This run uses the ASAP7 PDK with modified .lib files. The gates' delay, capacitance and power values were changed, so the results differ from those of the original ASAP7. The other PDK files (.lef, .gds, wire RC) are unchanged.

<file path="src/rtl/tictactoe_pkg.sv">
// Shared types, board geometry and cursor arithmetic for the tic-tac-toe sequencer.
package tictactoe_pkg;

  typedef enum logic [1:0] {
    EMPTY  = 2'b00,
    MARK_X = 2'b01,
    MARK_O = 2'b10
  } cell_t;

  localparam logic [1:0] RES_NONE = 2'b00;
  localparam logic [1:0] RES_X    = 2'b01;
  localparam logic [1:0] RES_O    = 2'b10;
  localparam logic [1:0] RES_DRAW = 2'b11;

  typedef enum logic [1:0] {
    ST_PLAY  = 2'd0,
    ST_CHECK = 2'd1,
    ST_DONE  = 2'd2
  } state_t;

  localparam int NUM_LINES = 8;

  // Bit k-1 of each mask is cell k: rows, columns, then the two diagonals.
  localparam logic [NUM_LINES-1:0][8:0] WIN_LINES = {
    9'b001_010_100,
    9'b100_010_001,
    9'b100_100_100,
    9'b010_010_010,
    9'b001_001_001,
    9'b111_000_000,
    9'b000_111_000,
    9'b000_000_111
  };

  localparam logic [15:0] COL_X0 = 16'd0;
  localparam logic [15:0] COL_X1 = 16'd213;
  localparam logic [15:0] COL_X2 = 16'd426;
  localparam logic [15:0] COL_X3 = 16'd640;
  localparam logic [9:0]  ROW_Y0 = 10'd0;
  localparam logic [9:0]  ROW_Y1 = 10'd160;
  localparam logic [9:0]  ROW_Y2 = 10'd320;
  localparam logic [9:0]  ROW_Y3 = 10'd480;

  localparam logic [3:0] CURSOR_HOME = 4'd4;

  // One move per cycle, wrapping inside the current row/column; up > down > left > right.
  function automatic logic [3:0] cursor_move(input logic [3:0] idx, input logic up,
                                             input logic down, input logic left,
                                             input logic right);
    logic [3:0] col;
    logic [3:0] nxt;
    col = idx % 4'd3;
    nxt = idx;
    if (up)         nxt = (idx >= 4'd3) ? idx - 4'd3 : idx + 4'd6;
    else if (down)  nxt = (idx <  4'd6) ? idx + 4'd3 : idx - 4'd6;
    else if (left)  nxt = (col == 4'd0) ? idx + 4'd2 : idx - 4'd1;
    else if (right) nxt = (col == 4'd2) ? idx - 4'd2 : idx + 4'd1;
    return nxt;
  endfunction

endpackage

</file>
<file path="src/rtl/tictactoe_game_fsm_line_checker.sv">
// Combinational evaluation of the eight winning lines and board fullness.
module tictactoe_line_checker
  import tictactoe_pkg::*;
(
  input  logic [17:0] board_i,
  output logic        x_win_o,
  output logic        o_win_o,
  output logic [8:0]  win_mask_o,
  output logic        full_o
);

  logic [8:0]           is_x;
  logic [8:0]           is_o;
  logic [NUM_LINES-1:0] line_x;
  logic [NUM_LINES-1:0] line_o;

  genvar gi;
  for (gi = 0; gi < 9; gi++) begin : g_cell
    assign is_x[gi] = (board_i[2*gi +: 2] == MARK_X);
    assign is_o[gi] = (board_i[2*gi +: 2] == MARK_O);
  end

  // A line is won when every cell outside its mask is a don't-care and every cell inside matches.
  for (gi = 0; gi < NUM_LINES; gi++) begin : g_line
    assign line_x[gi] = &(is_x | ~WIN_LINES[gi]);
    assign line_o[gi] = &(is_o | ~WIN_LINES[gi]);
  end

  always_comb begin
    win_mask_o = '0;
    for (int i = 0; i < NUM_LINES; i++) begin
      if (line_x[i] || line_o[i]) win_mask_o = win_mask_o | WIN_LINES[i];
    end
  end

  assign x_win_o = |line_x;
  assign o_win_o = |line_o;
  assign full_o  = &(is_x | is_o);

endmodule

</file>
<file path="src/rtl/tictactoe_game_fsm.sv">
// Tic-tac-toe game sequencer: cursor, mark placement, turn timer, win/draw detection.
module tictactoe_game_fsm
  import tictactoe_pkg::*;
#(
  parameter int TURN_TICKS = 250_000_000,
  parameter int TIMER_W    = 28
) (
  input  logic        clk,
  input  logic        rst,
  input  logic        btn_up,
  input  logic        btn_down,
  input  logic        btn_left,
  input  logic        btn_right,
  input  logic        btn_sel,
  output logic [17:0] board,
  output logic [1:0]  turn,
  output logic [1:0]  who,
  output logic [8:0]  winner_play,
  output logic [15:0] selected_square_startX,
  output logic [15:0] selected_square_endX,
  output logic [9:0]  selected_square_startY,
  output logic [9:0]  selected_square_endY,
  output logic        timeout
);

  localparam logic [TIMER_W-1:0] TIMER_LAST = TIMER_W'(TURN_TICKS - 1);

  state_t             state_q, state_d;
  logic [17:0]        board_q, board_d;
  logic [1:0]         turn_q, turn_d;
  logic [1:0]         who_q, who_d;
  logic [8:0]         win_q, win_d;
  logic [3:0]         cursor_q, cursor_d;
  logic [TIMER_W-1:0] timer_q, timer_d;
  logic               timeout_q, timeout_d;
  logic [15:0]        sx_q, sx_d, ex_q, ex_d;
  logic [9:0]         sy_q, sy_d, ey_q, ey_d;

  logic       x_win, o_win, full;
  logic [8:0] win_mask;
  logic [1:0] cur_cell;
  logic       sel_valid;
  logic [1:0] other_turn;

  tictactoe_line_checker u_checker (
    .board_i    (board_q),
    .x_win_o    (x_win),
    .o_win_o    (o_win),
    .win_mask_o (win_mask),
    .full_o     (full)
  );

  assign cur_cell   = board_q[{cursor_q, 1'b0} +: 2];
  assign sel_valid  = btn_sel && (state_q == ST_PLAY) && (cur_cell == EMPTY);
  assign other_turn = (turn_q == MARK_X) ? MARK_O : MARK_X;

  always_ff @(posedge clk or negedge rst) begin
    if (!rst) begin
      state_q   <= ST_PLAY;
      board_q   <= '0;
      turn_q    <= MARK_X;
      who_q     <= RES_NONE;
      win_q     <= '0;
      cursor_q  <= CURSOR_HOME;
      timer_q   <= '0;
      timeout_q <= 1'b0;
      sx_q      <= COL_X1;
      ex_q      <= COL_X2;
      sy_q      <= ROW_Y1;
      ey_q      <= ROW_Y2;
    end else begin
      state_q   <= state_d;
      board_q   <= board_d;
      turn_q    <= turn_d;
      who_q     <= who_d;
      win_q     <= win_d;
      cursor_q  <= cursor_d;
      timer_q   <= timer_d;
      timeout_q <= timeout_d;
      sx_q      <= sx_d;
      ex_q      <= ex_d;
      sy_q      <= sy_d;
      ey_q      <= ey_d;
    end
  end

  always_comb begin
    state_d = state_q;
    unique case (state_q)
      ST_PLAY:  if (sel_valid) state_d = ST_CHECK;
      ST_CHECK: state_d = (x_win || o_win || full) ? ST_DONE : ST_PLAY;
      ST_DONE:  if (btn_sel) state_d = ST_PLAY;
      default:  state_d = ST_PLAY;
    endcase
  end

  always_comb begin
    board_d   = board_q;
    turn_d    = turn_q;
    who_d     = who_q;
    win_d     = win_q;
    cursor_d  = cursor_q;
    timer_d   = timer_q;
    timeout_d = 1'b0;
    unique case (state_q)
      ST_PLAY: begin
        // A valid placement in the final tick beats the forfeit.
        if (sel_valid) begin
          board_d[{cursor_q, 1'b0} +: 2] = turn_q;
          timer_d = '0;
        end else if (timer_q == TIMER_LAST) begin
          turn_d    = other_turn;
          timer_d   = '0;
          timeout_d = 1'b1;
        end else begin
          timer_d = timer_q + 1'b1;
        end
        if (!btn_sel) cursor_d = cursor_move(cursor_q, btn_up, btn_down, btn_left, btn_right);
      end
      ST_CHECK: begin
        if (x_win) begin
          who_d = RES_X;
          win_d = win_mask;
        end else if (o_win) begin
          who_d = RES_O;
          win_d = win_mask;
        end else if (full) begin
          who_d = RES_DRAW;
          win_d = '0;
        end else begin
          turn_d = other_turn;
        end
      end
      ST_DONE: begin
        timer_d = '0;
        if (btn_sel) begin
          board_d  = '0;
          who_d    = RES_NONE;
          win_d    = '0;
          turn_d   = MARK_X;
          cursor_d = CURSOR_HOME;
        end else begin
          cursor_d = cursor_move(cursor_q, btn_up, btn_down, btn_left, btn_right);
        end
      end
      default: ;
    endcase
  end

  always_comb begin
    unique case (cursor_q % 4'd3)
      4'd0:    begin sx_d = COL_X0; ex_d = COL_X1; end
      4'd1:    begin sx_d = COL_X1; ex_d = COL_X2; end
      default: begin sx_d = COL_X2; ex_d = COL_X3; end
    endcase
    unique case (cursor_q / 4'd3)
      4'd0:    begin sy_d = ROW_Y0; ey_d = ROW_Y1; end
      4'd1:    begin sy_d = ROW_Y1; ey_d = ROW_Y2; end
      default: begin sy_d = ROW_Y2; ey_d = ROW_Y3; end
    endcase
  end

  assign board                  = board_q;
  assign turn                   = turn_q;
  assign who                    = who_q;
  assign winner_play            = win_q;
  assign timeout                = timeout_q;
  assign selected_square_startX = sx_q;
  assign selected_square_endX   = ex_q;
  assign selected_square_startY = sy_q;
  assign selected_square_endY   = ey_q;

endmodule

</file>
<file path="config.mk">
export PLATFORM = asap7
export DESIGN_NAME = tictactoe_game_fsm
export DESIGN_NICKNAME = d
export VERILOG_FILES = /design/src/rtl/tictactoe_pkg.sv /design/src/rtl/tictactoe_game_fsm_line_checker.sv /design/src/rtl/tictactoe_game_fsm.sv
export SDC_FILE = /design/constraint.sdc
export NUM_CORES = 1
export LEC_CHECK = 0
export BC_NLDM_LIB_FILES = /design/modified/asap7sc7p5t_AO_RVT_FF_nldm_211120.lib /design/modified/asap7sc7p5t_INVBUF_RVT_FF_nldm_220122.lib /design/modified/asap7sc7p5t_OA_RVT_FF_nldm_211120.lib /design/modified/asap7sc7p5t_SIMPLE_RVT_FF_nldm_211120.lib /design/modified/asap7sc7p5t_SEQ_RVT_FF_nldm_220123.lib
export BUFFER_PORTS_ARGS = -buffer_cell BUFx2_ASAP7_75t_R
export CAP_MARGIN = 10
export CORE_UTILIZATION = 60
export CORNER = BC
export CTS_CLUSTER_DIAMETER = 50
export CTS_CLUSTER_SIZE = 16
export DETAILED_ROUTE_END_ITERATION = 8
export HOLD_SLACK_MARGIN = 3.0
export PLACE_DENSITY = 0.94
export REMOVE_ABC_BUFFERS = 1
export SYNTH_ARGS = -nofsm -noshare
export SYNTH_HDL_FRONTEND = slang
export SYNTH_SLANG_ARGS = --single-unit
</file>
<file path="constraint.sdc">
# times in ps, capacitances in fF
create_clock -name clk -period 450 [get_ports clk]
set_clock_uncertainty 5 [all_clocks]
set_input_delay 90 -clock clk [delete_from_list [all_inputs] [get_ports clk]]
set_output_delay 90 -clock clk [all_outputs]
set_load 2 [all_outputs]
</file>
<file path="asap7_excerpts/config.mk">
# From asap7/config.mk (excerpt)
# The design's config.mk overrides what is set with ?=.
export DONT_USE_CELLS          = *x1p*_ASAP7* *xp*_ASAP7*
export DONT_USE_CELLS          += SDF* ICG*
export IO_PLACER_H             ?= M4
export IO_PLACER_V             ?= M5
export MIN_ROUTING_LAYER       ?= M2
export MIN_CLK_ROUTING_LAYER   ?= M4
export MAX_ROUTING_LAYER       ?= M7
</file>
<file path="asap7_excerpts/tech.lef">
# From asap7/lef/asap7_tech_1x_201209.lef (excerpt)
LAYER M2
  TYPE ROUTING ;
  DIRECTION HORIZONTAL ;
  WIDTH 0.018 ;
  PITCH 0.045 0.036 ;
END M2
LAYER M3
  TYPE ROUTING ;
  DIRECTION VERTICAL ;
  PITCH 0.036 ;
  WIDTH 0.018 ;
END M3
LAYER M4
  TYPE ROUTING ;
  DIRECTION HORIZONTAL ;
  PITCH 0.048 ;
  WIDTH 0.024 ;
END M4
LAYER M5
  TYPE ROUTING ;
  DIRECTION VERTICAL ;
  PITCH 0.048 ;
  WIDTH 0.024 ;
END M5
LAYER M6
  TYPE ROUTING ;
  DIRECTION HORIZONTAL ;
  PITCH 0.064 ;
  WIDTH 0.032 ;
END M6
LAYER M7
  TYPE ROUTING ;
  DIRECTION VERTICAL ;
  PITCH 0.064 ;
  WIDTH 0.032 ;
  TYPE ROUTING ;
  DIRECTION VERTICAL ;
END M7
# From asap7/lef/asap7sc7p5t_28_R_1x_220121a.lef (excerpt)
SITE asap7sc7p5t
  CLASS CORE ;
  SIZE 0.054 BY 0.270 ;
END asap7sc7p5t
</file>
<file path="asap7_excerpts/setRC.tcl">
# From asap7/setRC.tcl (excerpt)
# kohm/um and fF/um, for estimates until the routed wires are extracted.
set_layer_rc -layer M2 -resistance 4.62311E-02 -capacitance 1.84542E-01
set_layer_rc -layer M3 -resistance 3.63251E-02 -capacitance 1.53955E-01
set_layer_rc -layer M4 -resistance 2.03083E-02 -capacitance 1.89434E-01
set_layer_rc -layer M5 -resistance 1.93005E-02 -capacitance 1.71593E-01
set_layer_rc -layer M6 -resistance 1.18619E-02 -capacitance 1.76146E-01
set_layer_rc -layer M7 -resistance 1.25311E-02 -capacitance 1.47030E-01
set_wire_rc -signal -resistance 3.23151E-02 -capacitance 1.73323E-01
set_wire_rc -clock -resistance 5.13971E-02 -capacitance 1.44549E-01
</file>
<file path="asap7_excerpts/modified/cells.lib">
/* Modified .lib (not the original ASAP7 values) */
/* An excerpt, not the whole library; the values are the modified ones that the flow read. Cells:
   for some kinds of gate, the type with the most instances after synthesis. Some cells of the worst
   setup path after synthesis are included. Some of that path's arcs have their delay table, with
   only the index points near the path's slews and loads. Of an arc's conditions, only those that
   set its delay on the path are kept. Further tables are examples, with their first few index
   points only. All files have the units and conditions of the first. Other cells, attributes and
   tables are omitted. */
/* /design/modified/asap7sc7p5t_AO_RVT_FF_nldm_211120.lib (modified) */
library (asap7sc7p5t_AO_RVT_FF_nldm_211120) {
  delay_model : table_lookup;
  capacitive_load_unit (1,ff);
  leakage_power_unit : "1pW";
  time_unit : "1ps";
  voltage_unit : "1V";
  nom_voltage : 0.77;
  lu_table_template (delay_template_7x7_x1) {
    variable_1 : input_net_transition;
    variable_2 : total_output_net_capacitance;
  }
  cell (AO21x1_ASAP7_75t_R) {
    area : 0.08748;
    leakage_power () {
      value : 52.4897;
    }
    pin (Y) {
      direction : output;
      function : "(A1 * A2) + (B)";
      max_capacitance : 46.08;
    }
    pin (A1) {
      direction : input;
      capacitance : 0.539407;
    }
    pin (A2) {
      direction : input;
      capacitance : 0.551731;
    }
    pin (B) {
      direction : input;
      capacitance : 0.551983;
    }
  }
  cell (AO32x1_ASAP7_75t_R) {
    area : 0.11664;
    pin (Y) {
      direction : output;
      function : "(A1 * A2 * A3) + (B1 * B2)";
      max_capacitance : 46.08;
      timing () {
        related_pin : "A3";
        timing_sense : positive_unate;
        timing_type : combinational;
        when : "(A1 * A2 * !B1 * !B2)";
        cell_rise (delay_template_7x7_x1) {
          index_1 ("5, 10, 20, 40");
          index_2 ("0.72, 1.44");
          values ( \
            "14.7159, 16.8879", \
            "15.3402, 17.5154", \
            "16.4035, 18.5761", \
            "18.0656, 20.2458" \
          );
        }
      }
    }
    pin (A1) {
      direction : input;
      capacitance : 0.483662;
    }
    pin (A2) {
      direction : input;
      capacitance : 0.408671;
    }
    pin (A3) {
      direction : input;
      capacitance : 0.45018;
    }
    pin (B1) {
      direction : input;
      capacitance : 0.422741;
    }
    pin (B2) {
      direction : input;
      capacitance : 0.385487;
    }
  }
}
/* /design/modified/asap7sc7p5t_INVBUF_RVT_FF_nldm_220122.lib (modified) */
library (asap7sc7p5t_INVBUF_RVT_FF_nldm_211120) {
  lu_table_template (delay_template_7x7_x1) {
    variable_1 : input_net_transition;
    variable_2 : total_output_net_capacitance;
  }
  power_lut_template (power_template_7x7_x1) {
    variable_1 : input_transition_time;
    variable_2 : total_output_net_capacitance;
  }
  cell (BUFx2_ASAP7_75t_R) {
    area : 0.0729;
    leakage_power () {
      value : 46.0987;
    }
    pin (Y) {
      direction : output;
      function : "A";
      max_capacitance : 92.16;
      timing () {
        related_pin : "A";
        timing_sense : positive_unate;
        timing_type : combinational;
        cell_rise (delay_template_7x7_x1) {
          index_1 ("5, 10");
          index_2 ("1.44, 2.88");
          values ( \
            "14.8863, 17.5691", \
            "16.675, 19.351" \
          );
        }
      }
      internal_power () {
        related_pin : "A";
        rise_power (power_template_7x7_x1) {
          index_1 ("5, 10");
          index_2 ("1.44, 2.88");
          values ( \
            "0.16898, 0.176692", \
            "0.163922, 0.170637" \
          );
        }
      }
    }
    pin (A) {
      direction : input;
      capacitance : 0.536649;
    }
  }
  cell (INVx1_ASAP7_75t_R) {
    area : 0.04374;
    leakage_power () {
      value : 29.6807;
    }
    pin (Y) {
      direction : output;
      function : "!A";
      max_capacitance : 46.08;
    }
    pin (A) {
      direction : input;
      capacitance : 0.608507;
    }
  }
  cell (INVx3_ASAP7_75t_R) {
    area : 0.0729;
    pin (Y) {
      direction : output;
      function : "!A";
      max_capacitance : 92.16;
      timing () {
        related_pin : "A";
        timing_sense : negative_unate;
        timing_type : combinational;
        cell_rise (delay_template_7x7_x1) {
          index_1 ("5, 10, 20, 40");
          index_2 ("2.88, 5.76");
          values ( \
            "3.84273, 5.60247", \
            "4.92586, 6.76828", \
            "6.44009, 8.85693", \
            "8.60948, 11.8617" \
          );
        }
      }
    }
    pin (A) {
      direction : input;
      capacitance : 1.74391;
    }
  }
}
/* /design/modified/asap7sc7p5t_OA_RVT_FF_nldm_211120.lib (modified) */
library (asap7sc7p5t_OA_RVT_FF_nldm_211120) {
  lu_table_template (delay_template_7x7_x1) {
    variable_1 : input_net_transition;
    variable_2 : total_output_net_capacitance;
  }
  cell (OA211x2_ASAP7_75t_R) {
    area : 0.11664;
    pin (Y) {
      direction : output;
      function : "(A1 * B * C) + (A2 * B * C)";
      max_capacitance : 92.16;
      timing () {
        related_pin : "B";
        timing_sense : positive_unate;
        timing_type : combinational;
        when : "(A1 * !A2 * C)";
        cell_rise (delay_template_7x7_x1) {
          index_1 ("5, 10");
          index_2 ("1.44, 2.88");
          values ( \
            "16.1881, 18.5158", \
            "17.0138, 19.3408" \
          );
        }
      }
    }
    pin (A1) {
      direction : input;
      capacitance : 0.432933;
    }
    pin (A2) {
      direction : input;
      capacitance : 0.456335;
    }
    pin (B) {
      direction : input;
      capacitance : 0.349614;
    }
    pin (C) {
      direction : input;
      capacitance : 0.357809;
    }
  }
  cell (OA21x2_ASAP7_75t_R) {
    area : 0.10206;
    leakage_power () {
      value : 55.6447;
    }
    pin (Y) {
      direction : output;
      function : "(A1 * B) + (A2 * B)";
      max_capacitance : 92.16;
    }
    pin (A1) {
      direction : input;
      capacitance : 0.494686;
    }
    pin (A2) {
      direction : input;
      capacitance : 0.518792;
    }
    pin (B) {
      direction : input;
      capacitance : 0.509057;
    }
  }
}
/* /design/modified/asap7sc7p5t_SIMPLE_RVT_FF_nldm_211120.lib (modified) */
library (asap7sc7p5t_SIMPLE_RVT_FF_nldm_250407) {
  lu_table_template (delay_template_7x7) {
    variable_1 : input_net_transition;
    variable_2 : total_output_net_capacitance;
  }
  power_lut_template (power_template_7x7) {
    variable_1 : input_transition_time;
    variable_2 : total_output_net_capacitance;
  }
  cell (AND2x2_ASAP7_75t_R) {
    area : 0.08748;
    cell_leakage_power : 79.5089;
    leakage_power () {
      value : 79.5089;
    }
    pin (Y) {
      direction : output;
      function : "(A * B)";
      max_capacitance : 92.16;
      timing () {
        related_pin : "A";
        timing_sense : positive_unate;
        timing_type : combinational;
        cell_rise (delay_template_7x7) {
          index_1 ("5, 10, 20");
          index_2 ("1.44, 2.88, 5.76");
          values ( \
            "9.82207, 11.5039, 14.4051", \
            "10.4777, 12.1579, 15.0552", \
            "11.6477, 13.3368, 16.2427" \
          );
        }
      }
      internal_power () {
        related_pin : "B";
        rise_power (power_template_7x7) {
          index_1 ("5, 10");
          index_2 ("1.44, 2.88, 5.76");
          values ( \
            "0.323385, 0.334184, 0.344579", \
            "0.318496, 0.327935, 0.339381" \
          );
        }
      }
    }
    pin (A) {
      direction : input;
      capacitance : 0.378903;
    }
    pin (B) {
      direction : input;
      capacitance : 0.386597;
    }
  }
  cell (MAJx2_ASAP7_75t_R) {
    area : 0.13122;
    cell_leakage_power : 93.9919;
    leakage_power () {
      value : 93.9919;
    }
    pin (Y) {
      direction : output;
      function : "(A * B) + (A * C) + (B * C)";
      max_capacitance : 92.16;
      timing () {
        related_pin : "A";
        timing_sense : positive_unate;
        timing_type : combinational;
        cell_rise (delay_template_7x7) {
          index_1 ("5, 10");
          index_2 ("1.44, 2.88");
          values ( \
            "19.2577, 22.2371", \
            "20.9314, 23.9062" \
          );
        }
      }
    }
    pin (A) {
      direction : input;
      capacitance : 0.587479;
    }
    pin (B) {
      direction : input;
      capacitance : 1.11312;
    }
    pin (C) {
      direction : input;
      capacitance : 0.958583;
    }
  }
  cell (NAND2x1_ASAP7_75t_R) {
    area : 0.08748;
    cell_leakage_power : 68.6414;
    leakage_power () {
      value : 68.6414;
    }
    pin (Y) {
      direction : output;
      function : "(!A) + (!B)";
      max_capacitance : 46.08;
      timing () {
        related_pin : "A";
        timing_sense : negative_unate;
        timing_type : combinational;
        cell_rise (delay_template_7x7) {
          index_1 ("5, 10");
          index_2 ("0.72, 1.44, 2.88");
          values ( \
            "5.9713, 7.51304, 10.51", \
            "7.23336, 8.78431, 11.8016" \
          );
        }
      }
    }
    pin (A) {
      direction : input;
      capacitance : 0.927923;
    }
    pin (B) {
      direction : input;
      capacitance : 0.929273;
    }
  }
  cell (NOR2x1_ASAP7_75t_R) {
    area : 0.08748;
    cell_leakage_power : 24.7714;
    leakage_power () {
      value : 24.7714;
    }
    pin (Y) {
      direction : output;
      function : "(!A * !B)";
      max_capacitance : 46.08;
      timing () {
        related_pin : "A";
        timing_sense : negative_unate;
        timing_type : combinational;
        cell_rise (delay_template_7x7) {
          index_1 ("5, 10");
          index_2 ("0.72, 1.44, 2.88");
          values ( \
            "5.76612, 7.3715, 10.5114", \
            "6.80184, 8.45846, 11.6141" \
          );
        }
      }
    }
    pin (A) {
      direction : input;
      capacitance : 1.02407;
    }
    pin (B) {
      direction : input;
      capacitance : 1.03794;
    }
  }
  cell (OR3x1_ASAP7_75t_R) {
    area : 0.08748;
    cell_leakage_power : 42.956;
    leakage_power () {
      value : 42.956;
    }
    pin (Y) {
      direction : output;
      function : "(A) + (B) + (C)";
      max_capacitance : 46.08;
    }
    pin (A) {
      direction : input;
      capacitance : 0.53603;
    }
    pin (B) {
      direction : input;
      capacitance : 0.502813;
    }
    pin (C) {
      direction : input;
      capacitance : 0.52994;
    }
  }
  cell (OR3x2_ASAP7_75t_R) {
    area : 0.10206;
    pin (Y) {
      direction : output;
      function : "(A) + (B) + (C)";
      max_capacitance : 92.16;
      timing () {
        related_pin : "B";
        timing_sense : positive_unate;
        timing_type : combinational;
        cell_fall (delay_template_7x7) {
          index_1 ("5, 10");
          index_2 ("1.44, 2.88, 5.76");
          values ( \
            "17.6877, 19.8518, 23.342", \
            "18.4741, 20.635, 24.1292" \
          );
        }
      }
    }
    pin (A) {
      direction : input;
      capacitance : 0.536748;
    }
    pin (B) {
      direction : input;
      capacitance : 0.50277;
    }
    pin (C) {
      direction : input;
      capacitance : 0.527595;
    }
  }
  cell (TIEHIx1_ASAP7_75t_R) {
    area : 0.04374;
    cell_leakage_power : 0.44972;
    leakage_power () {
      value : 0.44972;
    }
    pin (H) {
      direction : output;
      function : "1";
    }
  }
  cell (XOR2x2_ASAP7_75t_R) {
    area : 0.16038;
    cell_leakage_power : 145.102;
    leakage_power () {
      value : 145.102;
    }
    pin (Y) {
      direction : output;
      function : "(A * !B) + (!A * B)";
      max_capacitance : 92.16;
      timing () {
        related_pin : "A";
        timing_sense : non_unate;
        timing_type : combinational;
        cell_rise (delay_template_7x7) {
          index_1 ("5, 10");
          index_2 ("1.44, 2.88, 5.76");
          values ( \
            "23.4709, 26.0977, 30.5693", \
            "24.9618, 27.5928, 32.0635" \
          );
        }
      }
    }
    pin (A) {
      direction : input;
      capacitance : 0.866369;
    }
    pin (B) {
      direction : input;
      capacitance : 0.941114;
    }
  }
}
/* /design/modified/asap7sc7p5t_SEQ_RVT_FF_nldm_220123.lib (modified) */
library (asap7sc7p5t_SEQ_RVT_FF_nldm_220123) {
  lu_table_template (delay_template_7x7) {
    variable_1 : input_net_transition;
    variable_2 : total_output_net_capacitance;
  }
  power_lut_template (passive_power_template_7x1) {
    variable_1 : input_transition_time;
  }
  cell (DFFASRHQNx1_ASAP7_75t_R) {
    area : 0.37908;
    leakage_power () {
      value : 139.19;
    }
    pin (QN) {
      direction : output;
      function : "IQN";
      max_capacitance : 46.08;
      timing () {
        related_pin : "CLK";
        timing_sense : non_unate;
        timing_type : rising_edge;
        cell_rise (delay_template_7x7) {
          index_1 ("5, 10, 20");
          index_2 ("0.72, 1.44");
          values ( \
            "43.9632, 48.1662", \
            "45.7662, 49.9812", \
            "48.9885, 53.2039" \
          );
        }
      }
    }
    pin (CLK) {
      direction : input;
      capacitance : 0.427679;
      internal_power () {
        when : "(!D * !RESETN * !SETN * !QN)";
        rise_power (passive_power_template_7x1) {
          index_1 ("5, 10");
          values ( \
            "0.24753, 0.243948" \
          );
        }
      }
    }
    pin (D) {
      direction : input;
      capacitance : 0.529915;
    }
    pin (RESETN) {
      direction : input;
      capacitance : 0.682473;
    }
    pin (SETN) {
      direction : input;
      capacitance : 0.989791;
    }
    ff (IQN,IQNN) {
      clear : "!SETN";
      clocked_on : "CLK";
      next_state : "!D";
      preset : "!RESETN";
    }
  }
}
</file>
# results with the modified .lib
# Cells and area after synthesis, for the excerpt's cell types
synth_cell_usage:
  columns: ["cell", "count", "area_um2"]
  rows:
  - ["BUFx2", 86, 6.269]
  - ["DFFASRHQNx1", 74, 28.052]
  - ["INVx1", 68, 2.974]
  - ["AND2x2", 45, 3.937]
  - ["AO21x1", 44, 3.849]
  - ["OR3x1", 29, 2.537]
  - ["NAND2x1", 27, 2.362]
  - ["OA21x2", 19, 1.939]
  - ["AO32x1", 16, 1.866]
  - ["XOR2x2", 14, 2.245]
  - ["NOR2x1", 14, 1.225]
  - ["OA211x2", 5, 0.583]
  - ["OR3x2", 2, 0.204]
  - ["MAJx2", 1, 0.131]
  - ["INVx3", 1, 0.073]
  - ["TIEHIx1", 1, 0.044]
  - ["other types (25)", 155, 18.065]
  - ["total", 601, 76.355]

# Worst setup path after synthesis, arc by arc
# No wires, ideal clock.
synth_path_start:
  path_kind: "in2reg"
  input_arrival_ps: 90.0
synth_path_arcs:
  columns: ["cell", "pins", "edge_in_out", "in_slew_ps", "load_cap_fF", "arc_delay_ps"]
  rows:
  - ["INVx1", "A to Y", "rise to fall", 0.0, 2.50, 4.9]
  - ["OR3x1", "C to Y", "fall to fall", 8.8, 0.46, 14.4]
  - ["AO221x1", "C to Y", "fall to fall", 5.4, 0.50, 17.5]
  - ["OR3x2", "B to Y", "fall to fall", 6.7, 4.53, 22.1]
  - ["INVx3", "A to Y", "fall to rise", 13.3, 3.23, 5.7]
  - ["OA211x2", "B to Y", "rise to rise", 6.9, 0.64, 15.2]
  - ["BUFx3", "A to Y", "rise to rise", 6.9, 3.90, 17.2]
  - ["AO32x1", "A3 to Y", "rise to rise", 12.8, 0.54, 15.1]
  - ["BUFx2", "A to Y", "rise to rise", 7.8, 0.53, 14.2]
synth_capture:
  arrival_time_ps: 216.3
  required_ps: 427.6
  path_slack_ps: 211.3

# results with the modified .lib
==> results <==
- The flow ran to the end, and the final reports show no timing, DRC or antenna violations.
- The critical path endpoint category is a flop.
- The startpoint type of the worst setup path is a flop.
- The count of buffers inserted at the top-level ports is between 60 and 70.
- In this run the post-CTS setup repair buffer count came out at 0.
- The sequential cell area is 28.05 um^2.
- The count of nets left with antenna violations after detail routing is 0.
- Of the cells placed in the final design, the portion with a size suffix greater than 1 is 0.2845.
- The die outline width is 13.28 um.
- TritonCTS created 9 clock buffers.
- The maximum clock insertion buffer count is 2.
- Across the run, the number of max-cap violations was 0.
- The M4 layer wire length in the routed design is approximately 200 um.
- The share of the Yosys chip area taken by registers is 0.3674.
- The library cell used most frequently in the layout, excluding fill and tap cells, is TIEHIx1_ASAP7_75t_R.
- The final antenna diode count is 0.
- The root buffer cell is BUFx4_ASAP7_75t_R.
- In this run, post-CTS hold repair placed 0 buffers.
- The launch instance of the worst register-to-register path is cursor_q[1].
- The cell count after synthesis came out at 601.
- The worst min-delay path class is flop to flop.
- The number of stages on the worst hold path is 1.
- The number of clock sinks is between 70 and 80.
- The total routing resource utilization after global routing is 0.1041.
- The netlist area before placement is 76.36 um^2.
- The reg-to-reg critical path endpoint is timer_q[22].
- Synthesis instantiated between 40 and 50 different standard cells from the library.
- Based on the critical path, the design can be clocked at up to about 3.7 GHz.
- The minimum clock period is ~270 ps.
- The power density normalized to cell area is about 13000 nW/um^2.
- The count of standard-cell rows is 41.
- The biggest fanout along the worst timing path is 28.
- After synthesis the netlist holds a flip-flop and latch count of 74.
- The part of the cycle the worst path needs is 0.6079.
- The maximum vdd drop is ~0.0067 V.
- The via-per-instance ratio is around 7.5.
- The most area-hungry cell type in the Yosys netlist is DFFASRHQNx1_ASAP7_75t_R.
- For the worst setup path, the data required time is 484 ps.
- Ranked by total cell area, the synthesized netlist is headed by DFFASRHQNx1_ASAP7_75t_R, BUFx2_ASAP7_75t_R, AND2x2_ASAP7_75t_R.
- Of the post-synthesis cell area, the dominant cell type holds 0.3674.
- The core outline area is between 100 and 150 um^2.
- The final count of pins violating max slew is 0.
- In this run, the number of DRC markers left after iteration 0 of detailed routing was approximately 150.
- The worst reg-to-reg path cell count is 7.
- The height of the die is 13.28 um.
- The worst hold path begins at turn[1].
- The count of cells resized by post-cts repair is 0.
- The die covers approximately 180 um^2.
- The clock reaches the later pin of the worst-skew pair after roughly 54 ps.
- The routed layout has around 5700 vias.
- The TritonCTS clock tree is done.
- Summed over all cells, the static leakage comes to approximately 30 nW.
- The area added between synthesis and finish is 8.822%.
- The end point of the worst hold path is turn[1].
- Clock-pin slew was measured on the worst setup and hold paths at ~19 ps.
- In the routed design, unresolved DRC markers number 0.
- The starting utilization of the core area is 0.6141.
- The number of global-route vias before repair is about 5300.
- For this design the top-level I/O count stands at 91.
- Setup violations remaining at the end of the flow were counted as 0.
- The critical path class is flop to flop.
- After synthesis, the mean cell area works out to about 0.13 um^2.
- Setup repair after global routing left no endpoint under its margin.
- The first-pass GRT wire length is roughly 2500 um.
- The reg2reg setup slack is 176 ps.
- The first detailed-routing pass ran for 4 iterations.
- The worst hold slack is roughly 37 ps.
- The detailed router put a total of ~480 um of wire on M2.
- The depth of the CTS H-tree is 3.
- Measured against its own limit, the worst slew margin works out to 0.5046.
- In the final design database the tool counted between 600 and 700 nets.
- In the detailed route, the total length drawn on M3 is between 700 and 800 um.
- The detail-routed net length per standard cell is between 1.5 and 2 um.
- The multi-input combinational cells in the finished layout cover a total of about 38 um^2.
- The number of filler cells placed in the layout is 590.
- The congestion estimate from routability-driven global placement came to 0.6280.
- Setup total negative slack on the finished layout was measured at 0 ps.
- For the worst setup path, the data arrival time is between 300 and 400 ps.
- The top cell types in the final layout, fill and taps aside, are TIEHIx1_ASAP7_75t_R, DFFASRHQNx1_ASAP7_75t_R, INVx1_ASAP7_75t_R, BUFx2_ASAP7_75t_R, AND2x2_ASAP7_75t_R.
- After global routing the overflow that remains totals 0.
- Entering global routing, the biggest net connects between 40 and 50 pins.
- The number of failing hold endpoints at the final stage is 0.
- The half-perimeter wire length of the detailed placement result is roughly 1200 um.
- The number of synthesis warnings is 1.
- The utilization of the core after routing is 0.6683.
- At the pin with the least slew margin, the transition time is roughly 160 ps.
- The final wirelength is around 1500 um.
kinds of logic after synthesis:
| kind of cell | share of synthesized area |
|---|---|
| and+or+nand+nor | 0.2578 |
| buffers and inverters | 0.1300 |
| AOI/OAI and AO/OA | 0.1829 |
| DFF | 0.3674 |
| xor gates and xnor gates | 0.05900 |
| other | 0.001146 |
| adders and majority gates | 0.001719 |
registers in the layout (all words and copies together), names as in the netlist:
register,cells
board,18
cursor_q,4
selected_square_endX,1
selected_square_endY,2
selected_square_startX,3
selected_square_startY,2
state_q,2
timeout,1
timer_q,28
turn,2
who,2
winner_play,9
worst max-delay path, cell delays in order, from the launching register on:
cell	delay [ps]
DFFASRHQNx1_ASAP7_75t_R	99
INVx1_ASAP7_75t_R	46
OR3x1_ASAP7_75t_R	12
AND4x1_ASAP7_75t_R	15
OR3x2_ASAP7_75t_R	13
NAND2x1_ASAP7_75t_R	6
OAI21x1_ASAP7_75t_R	38
AND3x1_ASAP7_75t_R	19
power by group:
part           leakage [nW]  switching, W  internal [W]  total, W
combinational          23.4      0.000367      0.000278  0.000645
sequential             5.76     0.0000948      0.000216  0.000311
clock                 0.991     0.0000786     0.0000851  0.000164
metal layers:
layer  share of wire  GRT usage
M5             0.048    0.04569
M6                 0          0
M3              0.50     0.2110
M2              0.32     0.2294
M4              0.13    0.02730
M7                 0          0
area by class of cell:
cell class                 count  share of cell area
inverter                      69             0.03667
timing repair buffer          66             0.05826
multi-input combinational    365              0.4608
tie                          100             0.05264
sequential                    74              0.3376
clock inverter                 2            0.001930
clock buffer                  13             0.02334
tap                           82             0.02878
worst max path at each step:
stage	from	endpoint	slack (ps)	cells after the start
floorplan	cursor_q[1]	board[5]	208	7
CTS	cursor_q[1]	timer_q[22]	181	7
detailed placement	cursor_q[1]	timer_q[22]	184	7
global placement	cursor_q[1]	timer_q[10]	190	7
global route	cursor_q[1]	timer_q[24]	169	7
finish	cursor_q[1]	timer_q[22]	176	7
cell usage after synthesis:
master	count
AOI21x1_ASAP7_75t_R	4
XNOR2x1_ASAP7_75t_R	1
OR4x2_ASAP7_75t_R	1
OR3x2_ASAP7_75t_R	2
OR3x1_ASAP7_75t_R	29
OA21x2_ASAP7_75t_R	19
OR2x2_ASAP7_75t_R	7
OA211x2_ASAP7_75t_R	5
AO21x1_ASAP7_75t_R	44
OA31x2_ASAP7_75t_R	1
BUFx3_ASAP7_75t_R	2
AND3x1_ASAP7_75t_R	29
AND5x1_ASAP7_75t_R	3
NOR2x1_ASAP7_75t_R	14
BUFx6f_ASAP7_75t_R	3
AO221x1_ASAP7_75t_R	7
NAND2x1_ASAP7_75t_R	27
OR5x1_ASAP7_75t_R	13
TIEHIx1_ASAP7_75t_R	1
OR2x4_ASAP7_75t_R	1
NOR3x1_ASAP7_75t_R	1
OR3x4_ASAP7_75t_R	3
XNOR2x2_ASAP7_75t_R	13
OAI22x1_ASAP7_75t_R	2
AO32x1_ASAP7_75t_R	16
AND2x2_ASAP7_75t_R	45
OR4x1_ASAP7_75t_R	21
DFFASRHQNx1_ASAP7_75t_R	74
XOR2x2_ASAP7_75t_R	14
BUFx2_ASAP7_75t_R	86
INVx1_ASAP7_75t_R	68
TIELOx1_ASAP7_75t_R	1
AOI22x1_ASAP7_75t_R	3
AO22x1_ASAP7_75t_R	6
AOI211x1_ASAP7_75t_R	3
AND2x4_ASAP7_75t_R	1
AO31x2_ASAP7_75t_R	1
OAI21x1_ASAP7_75t_R	15
MAJx2_ASAP7_75t_R	1
INVx3_ASAP7_75t_R	1
AND4x1_ASAP7_75t_R	13
stage by stage:
stage	power [W]	area (um^2)	worst slack, ps	instances
after floorplan	0.0007947	73.76	208.0	608
after global placement	0.0009376	80.99	189.7	756
after detailed placement	0.0009495	80.99	184.2	756
after CTS	0.001113	83.09	180.6	771
after global routing	0.001159	83.09	168.8	771
final	0.001120	83.09	176.5	771
Note: power is estimated with default switching activity, not from simulation.
